### src/rtl/pwm_ctrl.sv
// pwm_ctrl: PWM control unit; shadow-registered config handshake, datapath strobe sequencing, registered PWM output
// Ports: clk, reset (sync, active-high); enable (run request); cfg_valid/cfg_ready/cfg_period/cfg_active/cfg_err
// (config handshake); isEq0/isEq1 (datapath flags in); periodIn/activeIn/loadReg/loadCNT (datapath controls out);
// pwm_out (waveform); running (high in RUN). Define PWM_CFG_CHECK_EN to reject period < 2 or active >= period.
module pwm_ctrl #(
  parameter int W = 16
) (
  input  logic         clk,
  input  logic         reset,
  input  logic         enable,
  input  logic         cfg_valid,
  output logic         cfg_ready,
  input  logic [W-1:0] cfg_period,
  input  logic [W-1:0] cfg_active,
  output logic         cfg_err,
  input  logic         isEq0,
  input  logic         isEq1,
  output logic [W-1:0] periodIn,
  output logic [W-1:0] activeIn,
  output logic         loadReg,
  output logic         loadCNT,
  output logic         pwm_out,
  output logic         running
);
  typedef enum logic [1:0] {IDLE, LOADREG, LOADCNT, RUN} state_t;
  state_t state_q, state_d;
  logic [W-1:0] period_q, period_d, active_q, active_d;
  logic pending_q, pending_d, have_cfg_q, have_cfg_d, pwm_q, pwm_d, err_q, err_d;
  logic cfg_fire, cfg_ok, cfg_take;
  assign cfg_fire = cfg_valid && cfg_ready;
`ifdef PWM_CFG_CHECK_EN
  assign cfg_ok = (cfg_period >= W'(2)) && (cfg_active < cfg_period);
`else
  assign cfg_ok = 1'b1;
`endif
  assign cfg_take = cfg_fire && cfg_ok;
  always_comb begin
    state_d = state_q;
    case (state_q)
      IDLE:    state_d = (enable && (pending_q || have_cfg_q)) ? LOADREG : IDLE;
      LOADREG: state_d = LOADCNT;
      LOADCNT: state_d = RUN;
      RUN:     state_d = !isEq0 ? RUN : !enable ? IDLE : pending_q ? LOADREG : LOADCNT;
      default: state_d = IDLE;
    endcase
    // a config accepted during the LOADREG cycle itself stays pending: the datapath latched the old shadow
    pending_d  = cfg_take || (pending_q && state_q != LOADREG);
    have_cfg_d = have_cfg_q || state_q == LOADREG;
    period_d   = cfg_take ? cfg_period : period_q;
    active_d   = cfg_take ? cfg_active : active_q;
    // isEq0 wins over isEq1 so active == 0 yields 0% duty
    pwm_d      = state_q == RUN && !isEq0 && (isEq1 || pwm_q);
    err_d      = cfg_fire && !cfg_ok;
  end
  always_ff @(posedge clk) begin
    if (reset) begin
      state_q    <= IDLE;
      period_q   <= '0;
      active_q   <= '0;
      pending_q  <= 1'b0;
      have_cfg_q <= 1'b0;
      pwm_q      <= 1'b0;
      err_q      <= 1'b0;
    end else begin
      state_q    <= state_d;
      period_q   <= period_d;
      active_q   <= active_d;
      pending_q  <= pending_d;
      have_cfg_q <= have_cfg_d;
      pwm_q      <= pwm_d;
      err_q      <= err_d;
    end
  end
  assign cfg_ready = !pending_q;
  assign cfg_err   = err_q;
  assign periodIn  = period_q;
  assign activeIn  = active_q;
  assign loadReg   = state_q == LOADREG;
  assign loadCNT   = state_q == LOADCNT;
  assign pwm_out   = pwm_q;
  assign running   = state_q == RUN;
endmodule

### config.mk
export PLATFORM = ihp-sg13g2
export DESIGN_NAME = pwm_ctrl
export DESIGN_NICKNAME = d
export VERILOG_FILES = /design/src/rtl/pwm_ctrl.sv
export SDC_FILE = /design/constraint.sdc
export NUM_CORES = 1
export LEC_CHECK = 0
export BUFFER_PORTS_ARGS = -buffer_cell sg13g2_buf_2
export CAP_MARGIN = 20
export CORE_ASPECT_RATIO = 0.75
export CORE_MARGIN = 20
export CORE_UTILIZATION = 30
export CTS_CLUSTER_DIAMETER = 50
export DETAILED_ROUTE_END_ITERATION = 16
export GPL_TIMING_DRIVEN = 1
export PLACE_DENSITY = 0.51
export SETUP_SLACK_MARGIN = 0.1
export SLEW_MARGIN = 20
export SYNTH_ARGS = -nofsm -noshare
export SYNTH_HDL_FRONTEND = slang
export SYNTH_SLANG_ARGS = --single-unit
### constraint.sdc
create_clock -name clk -period 1.7 [get_ports clk]
set_input_delay 0.255 -clock clk [delete_from_list [all_inputs] [get_ports clk]]
set_output_delay 0.255 -clock clk [all_outputs]
set_load 0.03 [all_outputs]
# Word-level counts from Yosys, hierarchy flattened

Index checks and enable logic that the tools add are counted.

Register bits after elaboration: 37
Output and inout bits: 38
Logic and storage cells: 27

Equality and inequality tests: 4
Muxes and demuxes: 5
Reduce and logical (&&, ||, !) cells: 12

Operators with widths:

| operator                                            | count |
|---|---|
| case mux 2 bit (4 select lines)                     | 1 |
| two-way mux 2 bit                                   | 3 |
| logical AND 1 bit                                   | 5 |
| equality test 2 bit, second input constant          | 2 |
| logical OR 1 bit                                    | 4 |
| equality test 2 x 1 -> 1 bit, second input constant | 1 |
| logical NOT 1 bit                                   | 2 |
| logical NOT 2 bit                                   | 1 |
| != test 2 x 1 -> 1 bit, second input constant       | 1 |
| two-way mux 1 bit                                   | 1 |

# Logic depth before layout (Yosys ltp)

Gate-level depths: netlist (run 1).

Word-level depth: 4
Mapped depth: 5
Depth with buffers taken out: 3

# Worst setup path before layout (run 1)

No wires, ideal clock.

Path type: in2reg
Start: input cfg_valid
End: register active_q[0], in the netlist activeIn[0]
Library setup time: 124 ps
Arrival time: 623 ps
Required time: 1576 ps
Path slack: 953 ps
Stages on the path: 5
Buffers on the path: 2
Cells stage by stage: nor2b_2 buf_8 buf_16 nand2_2 a21oi_2

Word-level cells in the longest chain between the ends: 1

Ends and longest elaborated chain:

| element                | line | source |
|---|---|---|
| start: declaration     | 11   | `input logic cfg_valid,` |
| logical AND 1 bit      | 30   | `assign cfg_fire = cfg_valid && cfg_ready;` |
| end signal: assignment | 67   | `active_q <= active_d;` |
| end: declaration       | 27   | `logic [W-1:0] period_q, period_d, active_q, active_d;` |

No other way between the ends.
A chain may end at the register's enable or synchronous reset.

# Final worst setup path (run 1)

Start: register pending_q
End: register period_q[4], in the netlist periodIn[4]

Word-level cells in the longest chain between the ends: 2

Ends and longest elaborated chain:

| element                  | line | source |
|---|---|---|
| start: declaration       | 28   | `logic pending_q, pending_d, have_cfg_q, have_cfg_d, pwm_q, pwm_d, err_q, err_d;` |
| start signal: assignment | 68   | `pending_q <= pending_d;` |
| logical NOT 1 bit        | 74   | `assign cfg_ready = !pending_q;` |
| logical AND 1 bit        | 30   |  |
| end signal: assignment   | 66   | `period_q <= period_d;` |
| end: declaration         | 27   |  |

No other way between the ends.

==> impl_metrics.ini, run 1 <==
[outcome]
status = completed

[floorplanning]
num_rows = 23
core_um2 = 10600
die_y_um = 131
start_util = 0.317
die_w_um = 162
nWellTaps = 0
io-pin-count = 76
die_area_um2 = 21300

[sta]
finClkSkew_ns = 0.00447
final.setup.worst_slack_ns = 0.673
timing.slew.headroom = 0.899
worst_pin_slew_ns = 0.252
timing.hold.ws_ns = 0.171
finalHoldViolCount = 0
fin_crit_sh = 0.604
rsz0062_at_grt = false
fin_setup_tns_ns = 0
setup_violations = 0
fmax_mhz = 973
drv_fanout = 0
min_period_ns = 1.03
drv_slew = 0

[pwr]
irDropWorstVdd_mv = 6.59
p_per_area_nw_per_um2 = 451
leakagePower_nw = 410
power_mw = 1.91

[synthesis]
yosysUniqueCellTypes = 19
syn_area_per_cell_um2 = 19.5
synth-seq-cells = 37
synth_area_um2 = 3350
yosysSeqAreaShare = 0.542
synth_warnings = 1
netlist_instances = 172

[detailed_routing]
dr_wl_metal3_mm = 3.38
wire_per_inst_um = 23.2
wl_metal4_um = 20
drtIter0Drc = 52
route.vias.total = 1401
first_pass_iters = 3
drc = 0
wl_metal2_mm = 3.48
viasPerCell = 4.73
totalWireLength_mm = 6.88
drt.antenna.violating_nets = 0

[global_routing]
grt_pass1_vias = 1577
grt.total_usage = 0.0461
antenna_found_initial = 0
grt-ovfl-total = 0
grt_pass1_wl_mm = 10.4
grt_max_degree = 9

[critical_path]
cp_common_cell = buf_2
r2r_setup_slack_ns = 0.67
ff2ff_path_depth = 5
worstPathRequired_ns = 1.81
r2r-start = pending_q
critPathTopFamily = buffers and inverters
worstPathMaxFanout = 8
crit_slowest_cell = dfrbpq_1
max_stage_delay_ns = 0.24
timing.critical_path.buf_inv = 2
crit_chain = nand2b_1, buf_2, buf_2, nand2_1, a21oi_2
start_kind = register
crit_path_end_kind = register
regToRegEndpoint = periodIn[4]
critPathArrivalTime_ns = 1.13
critical_path_class = reg2reg

[layout]
drive_gt1_frac = 0.493
finalNonFillerCells = 296
multiInputGateArea_um2 = 1180
ff_latch_area_um2 = 1810
postLayoutCellArea_um2 = 4240
nFillCells = 694
nets = 333
diodes = 0
final_util = 0.401
area_growth_pct = 26.7

[place]
dp.cells = 284
gp_congestion = 0.529
preCtsSetupSlack_ns = 0.580
portBuffers = 74
hpwl_mm = 5.56
dpl_cell_area_um2 = 4090

[clock_network]
cts_tree = built
clk_root_buffer_cell = buf_4
h-tree-depth = 3
postCtsHoldBufs = 0
cts_buffers = 9
clk_path_buf_depth = 2
cts.sinks = 37
cts_resized = 0
path_clk_slew_ns = 0.04
cts_setup_buffers = 0
clkLatencyLatePin_ns = 0.23

[worst_hold_path]
worstHoldPathType = in2reg
whs_path_depth = 2
holdPathEnd = pwm_out
min_from = isEq0

[run]
cap_viol_max_count = 0
-- layout make-up --
class,instances,share of cell area
inverters,6,0.00771
clock buffers,9,0.0308
tie cells,38,0.0651
repair buffers,89,0.186
clock inverters,3,0.00385
flip-flops and latches,37,0.428
multi-input cells,114,0.279
-- cells by family (layout without fill, tap and decap cells) --
group,Yosys count,in the layout,synth area share
flip-flops,37,37,0.542
AND/OR/NAND/NOR,76,76,0.202
buffers and inverters,19,107,0.100
other,2,38,0.00434
AO/OA/AOI/OAI,38,38,0.152
-- synthesized netlist by cell type (all sizes together) --
| master | count | share of area |
|---|---|---|
| tiehi | 1 | 0.0022 |
| a221oi | 1 | 0.0043 |
| or2 | 1 | 0.0027 |
| buf | 13 | 0.091 |
| nor2b | 1 | 0.0038 |
| nand2b | 2 | 0.0054 |
| tielo | 1 | 0.0022 |
| nand2 | 66 | 0.17 |
| inv | 6 | 0.0098 |
| nor2 | 4 | 0.0087 |
| a21oi | 37 | 0.15 |
| nor4 | 2 | 0.0065 |
| dfrbpq | 37 | 0.54 |
-- how the worst max path moves through the flow --
stage / start / to / slack, ns / cells past startpoint
6_report: pending_q / periodIn[4] / 0.67 / 5
2_1_floorplan: cfg_valid / activeIn[0] / 0.95 / 5
3_3_place_gp: cfg_valid / activeIn[9] / 0.61 / 6
4_1_cts: pending_q / activeIn[9] / 0.63 / 5
3_5_place_dp: cfg_valid / activeIn[8] / 0.58 / 5
5_1_grt: pending_q / activeIn[9] / 0.56 / 5
-- placed cells by master, fill, tap and decap left out, types with 2 or more instances in the layout --
cell      netlist  routed
buf_2           3      78
nand2_1        37      37
dfrbpq_1       37      37
tiehi           1      37
a21oi_2        29      29
nand2_2        29      29
buf_1           1      11
inv_1           6       9
buf_4           1       9
a21oi_1         8       8
nor2_1          4       4
nor4_1          2       2
nand2b_1        2       2
-- metal layers --
layer / vias to the layer above / GRT usage / share of wire
Metal1: 790 / - / -
Metal4: 0 / 0 / 0.0029
Metal5: - / 0 / 0
Metal3: 10 / 0.0809 / 0.49
Metal2: 601 / 0.106 / 0.51
-- state kept, by name, indices dropped and copies added, names as in the netlist --
| signal | count |
|---|---|
| state_q | 2 |
| activeIn | 16 |
| periodIn | 16 |
| pwm_out | 1 |
| pending_q | 1 |
| have_cfg_q | 1 |
-- report_power, final --
group | switching (mW) | internal, mW
Clock | 0.210 | 0.199
Combinational | 0.155 | 0.0899
Sequential | 0.0181 | 1.24
Note: power is estimated with default switching activity, not from simulation.
==> run 2, diff against run 1 <==
--- a/config.mk
+++ b/config.mk
@@ -13,7 +13,7 @@
 export CTS_CLUSTER_DIAMETER = 50
 export DETAILED_ROUTE_END_ITERATION = 16
 export GPL_TIMING_DRIVEN = 1
-export PLACE_DENSITY = 0.51
+export PLACE_DENSITY = 0.53
 export SETUP_SLACK_MARGIN = 0.1
 export SLEW_MARGIN = 20
 export SYNTH_ARGS = -nofsm -noshare
==> constraint.sdc (replaced) <==
create_clock -name clk -period 0.9 [get_ports clk]
set_input_delay 0.135 -clock clk [delete_from_list [all_inputs] [get_ports clk]]
set_output_delay 0.135 -clock clk [all_outputs]
set_load 0.03 [all_outputs]
==> run 2 against run 1 <==
Total power increased by 93%. Final area rose by 8.3%. Largest cell class unchanged. Count of clock-buffer cells in the layout unchanged. Worst hold slack worse by 0.11 ns. Clock power increased by 85%. Die area did not move. Final cell count up 4.4%. Wire length up 1.5%.
==> impl_metrics.ini, run 2 (synthesized netlist as in run 1, its figures left out) <==
[outcome]
status = completed

[detailed_routing]
drc = 0
viasPerCell = 4.58
first_pass_iters = 4
totalWireLength_mm = 6.98
wire_per_inst_um = 22.6
drt.antenna.violating_nets = 0
route.vias.total = 1416
drtIter0Drc = 51

[clock_network]
clk_path_buf_depth = 2
clk_root_buffer_cell = buf_4
postCtsHoldBufs = 0
cts_tree = built
path_clk_slew_ns = 0.04
clkLatencyLatePin_ns = 0.22
h-tree-depth = 3
cts_buffers = 9
cts.sinks = 37

[global_routing]
grt-ovfl-total = 0
antenna_found_initial = 0
grt_pass1_vias = 1575
grt_pass1_wl_mm = 10.3
grt_max_degree = 9
grt.total_usage = 0.0451

[sta]
min_period_ns = 0.805
finClkSkew_ns = 0.00299
timing.slew.headroom = 0.911
worst_pin_slew_ns = 0.222
drv_slew = 0
fin_setup_tns_ns = 0
drv_fanout = 0
fmax_mhz = 1240
final.setup.worst_slack_ns = 0.0954
fin_crit_sh = 0.894
rsz0062_at_grt = true
setup_violations = 0
finalHoldViolCount = 0

[worst_hold_path]
worstHoldPathType = in2reg
min_from = isEq0

[run]
cap_viol_max_count = 0

[critical_path]
critPathArrivalTime_ns = 0.67
crit_path_end_kind = output pin
worstPathMaxFanout = 4
crit_slowest_cell = dfrbpq_2
startpoint = state_q[1]
critical_path_class = reg2out
max_stage_delay_ns = 0.20
start_kind = register
worstPathRequired_ns = 0.76
crit_chain = nand2b_2, inv_2, buf_8
r2r-start = pending_q

[pwr]
p_clk_frac = 0.205
power_frac_comb = 0.151
power.internal_mw = 2.97
leakagePower_nw = 395
power_mw = 3.70
p_sw_uw = 727
pwr-share-seq = 0.644
p_sw_frac = 0.197
p_per_area_nw_per_um2 = 806
irDropWorstVdd_mv = 10.7

[floorplanning]
die_w_um = 162
core_um2 = 10600
die_y_um = 131
die_area_um2 = 21300
start_util = 0.317
num_rows = 23
io-pin-count = 76
nWellTaps = 0

[layout]
final_common_cell = buf_2
diodes = 0
nets = 346
drive_gt1_frac = 0.553
area_growth_pct = 37.1
nFillCells = 672
layout_common_cells = 75 x buf_2, 37 x nand2_2, 37 x tiehi

[place]
gp_congestion = 0.519
hpwl_mm = 5.50
preCtsSetupSlack_ns = 0.00972
portBuffers = 74
-- run 2: cell types whose count changed in the layout (fill, tap and decap cells not counted), moves of 3 or more --
| cell | before | now |
|---|---|---|
| nand2_1 | 37 | 29 |
| dfrbpq_2 | 0 | 3 |
| buf_8 | 0 | 13 |
| buf_1 | 11 | 14 |
| nand2_2 | 29 | 37 |
| dfrbpq_1 | 37 | 34 |
| buf_2 | 78 | 75 |
-- run 2: power groups by stage --
stage | sequential [mW] | clock, mW | combinational, mW
6_report | 2.38 | 0.757 | 0.559
2_1_floorplan | 2.47 | 0 | 0.282
3_3_place_gp | 2.40 | 0 | 0.515
4_1_cts | 2.38 | 0.792 | 0.529
5_1_grt | 2.39 | 0.856 | 0.607
3_5_place_dp | 2.40 | 0 | 0.516
-- run 2: layout make-up --
| cell class | count | area [um2] | area share |
|---|---|---|---|
| Tie cell | 38 | 276 | 0.0601 |
| Clock buffer | 9 | 131 | 0.0285 |
| Sequential cell | 37 | 1820 | 0.396 |
| Inverter | 6 | 36.3 | 0.00791 |
| Clock inverter | 3 | 16.3 | 0.00356 |
| Multi-Input combinational cell | 114 | 1220 | 0.267 |
| Timing Repair Buffer | 102 | 1090 | 0.237 |
-- run 2: final timing paths --
check	end	slack [ns]	cells past startpoint
hold / removal	pwm_out	0.06	2
hold reg to reg	have_cfg_q	0.30	2
setup reg to reg	activeIn[6]	0.13	5
setup / recovery	loadReg	0.1	3
-- run 2: stage by stage --
step / cell area (um2) / cells / hold WS, ns / utilization
floorplan: 3610 / 208 / 0.196 / -
global placement: 4250 / 289 / 0.281 / 0.402
detailed placement: 4250 / 289 / 0.289 / 0.402
CTS: 4430 / 303 / 0.0447 / 0.420
global route: 4590 / 309 / 0.0300 / 0.435
finish: 4590 / 309 / 0.0614 / 0.435
-- run 2: what timing repair did --
action / CTS / global route
setup buffers: 2 / 6
setup endpoints to repair: 36 / 30
resized for setup: 6 / 20
pin swaps: 0 / 1
-- run 2: worst max-delay path, delay by kind of cell (launching register included) --
family,cells,cell delay (ns)
buffers and inverters,2,0.12
flip-flops,1,0.20
AND/OR/NAND/NOR,1,0.13
-- run 2: layer usage --
| metal | global-route usage | routed length (um) | up-vias |
|---|---|---|---|
| Metal1 | - | - | 819 |
| Metal2 | 0.102 | 3700 | 591 |
| Metal3 | 0.0804 | 3260 | 6 |
| Metal4 | 0 | 22 | 0 |
| Metal5 | 0 | 0 | - |
==> run 3, diff against run 2 <==
--- a/config.mk
+++ b/config.mk
@@ -9,11 +9,12 @@
 export CAP_MARGIN = 20
 export CORE_ASPECT_RATIO = 0.75
 export CORE_MARGIN = 20
-export CORE_UTILIZATION = 30
+export CORE_UTILIZATION = 45
+export CTS_BUF_LIST = sg13g2_buf_8
 export CTS_CLUSTER_DIAMETER = 50
 export DETAILED_ROUTE_END_ITERATION = 16
 export GPL_TIMING_DRIVEN = 1
-export PLACE_DENSITY = 0.53
+export PLACE_DENSITY = 0.75
 export SETUP_SLACK_MARGIN = 0.1
 export SLEW_MARGIN = 20
 export SYNTH_ARGS = -nofsm -noshare
==> run 3 against run 2 <==
Total power grew 11%. Worst hold slack better by 0.054 ns. Count of clock-buffer cells in the layout unchanged. Clock power is 57% higher.
==> impl_metrics.ini, run 3 (synthesized netlist as in run 1, its figures left out) <==
[outcome]
status = completed

[sta]
drv_slew = 0
finClkSkew_ns = 0.00246
fin_setup_tns_ns = 0
rsz0062_at_grt = true
min_period_ns = 0.767
setup_violations = 0
timing.slew.headroom = 0.900
fin_crit_sh = 0.852
fmax_mhz = 1300
finalHoldViolCount = 0
worst_pin_slew_ns = 0.251
timing.hold.ws_ns = 0.116
drv_fanout = 0

[pwr]
p_clk_frac = 0.289
power.internal_mw = 3.32
power_mw = 4.11
irDropWorstVdd_mv = 16.0
leakagePower_nw = 192
power_frac_comb = 0.130
p_sw_frac = 0.192
p_sw_uw = 788
p_per_area_nw_per_um2 = 908
pwr-share-seq = 0.582

[critical_path]
startpoint = pending_q
worstPathMaxFanout = 3
r2r-start = pending_q
critical_path_class = reg2out
regToRegEndpoint = activeIn[10]
start_kind = register
endpoint = cfg_ready
critPathArrivalTime_ns = 0.63
ff2ff_path_depth = 5
r2r_setup_slack_ns = 0.13
crit_path_end_kind = output pin
worstPathRequired_ns = 0.76

[place]
gp_congestion = 0.532
portBuffers = 74
hpwl_mm = 5.76
dpl_cell_area_um2 = 4230

[detailed_routing]
dr_wl_metal3_mm = 3.20
wl_metal4_um = 31
wl_metal2_mm = 3.77
drt.antenna.violating_nets = 0
totalWireLength_mm = 7.00
wire_per_inst_um = 23.3
drtIter0Drc = 52
viasPerCell = 4.77
first_pass_iters = 4
top_layer = Metal4
drc = 0
route.vias.total = 1435

[clock_network]
cts_tree = built
clk_root_buffer_cell = buf_8
clk_path_buf_depth = 2
clkLatencyLatePin_ns = 0.17
postCtsHoldBufs = 0
cts.sinks = 37
cts_buffers = 9
path_clk_slew_ns = 0.03
h-tree-depth = 3

[global_routing]
grt-ovfl-total = 0
grt_pass1_vias = 1601
grt.total_usage = 0.0629
antenna_found_initial = 0
grt_pass1_wl_mm = 10.6
grt_max_degree = 9

[layout]
layout_common_cells = 77 x buf_2, 37 x tiehi, 34 x nand2_1, 34 x dfrbpq_1, 32 x nand2_2
postLayoutCellArea_um2 = 4520
final_common_cell = buf_2
drive_gt1_frac = 0.542
area_growth_pct = 35.2
nets = 338
nFillCells = 386
diodes = 0
final_util = 0.634

[floorplanning]
die_area_um2 = 16000
io-pin-count = 76
die_w_um = 140
nWellTaps = 0
start_util = 0.469
core_um2 = 7140
die_y_um = 115
num_rows = 19

[run]
cap_viol_max_count = 0

[worst_hold_path]
worstHoldPathType = in2reg
min_from = isEq0
## run 3: cell types whose count changed in the layout (fill, tap and decap cells not counted), moves of 2 or more
cell     change
buf_1        -7
buf_4        -7
nand2_1      +5
nand2_2      -5
buf_8        +4
buf_2        +2
## run 3: critical path, stage by stage, from the launching register on
cell      delay, ns
dfrbpq_2       0.19
buf_1          0.10
inv_1          0.06
buf_2          0.12
## run 3: through the flow
stage | instances | setup WS, ns
6_report | 301 | 0.133
3_3_place_gp | 286 | 0.0985
4_1_cts | 300 | 0.104
2_1_floorplan | 208 | 0.197
3_5_place_dp | 286 | 0.0536
5_1_grt | 301 | 0.0855
## run 3: power groups by stage
stage                     sequential (mW)  combinational [mW]  clock, mW
after global routing                 2.40               0.577       1.28
after CTS                            2.39               0.526       1.21
after detailed placement             2.40               0.518          0
after global placement               2.40               0.509          0
after floorplan                      2.47               0.282          0
final                                2.39               0.534       1.19
## run 3: metal layers
| layer | global-route usage | vias to the layer above |
|---|---|---|
| Metal1 | - | 795 |
| Metal2 | 0.159 | 632 |
| Metal3 | 0.101 | 8 |
| Metal5 | 0 | - |
| Metal4 | 0 | 0 |
## run 3: worst min-delay path by stage
stage | to | slack [ns] | depth (start not counted)
floorplan | pwm_out | 0.20 | 1
global placement | have_cfg_q | 0.28 | 2
detailed placement | have_cfg_q | 0.28 | 2
CTS | pwm_out | 0.11 | 2
global route | pwm_out | 0.11 | 2
finish | pwm_out | 0.12 | 2
## run 3: timing repair
item | CTS | global route
resized for setup | 2 | 9
pin swaps | 0 | 0
setup buffers | 2 | 1
endpoints found under the setup margin | 25 | 22
## run 3: cell type report
| class | count | area, um2 | area share |
|---|---|---|---|
| multi-input combinational | 114 | 1200 | 0.265 |
| sequential | 37 | 1820 | 0.402 |
| tie | 38 | 276 | 0.0610 |
| timing repair buffer | 94 | 967 | 0.214 |
| clock buffer | 9 | 212 | 0.0469 |
| inverter | 6 | 34.5 | 0.00762 |
| clock inverter | 3 | 16.3 | 0.00361 |
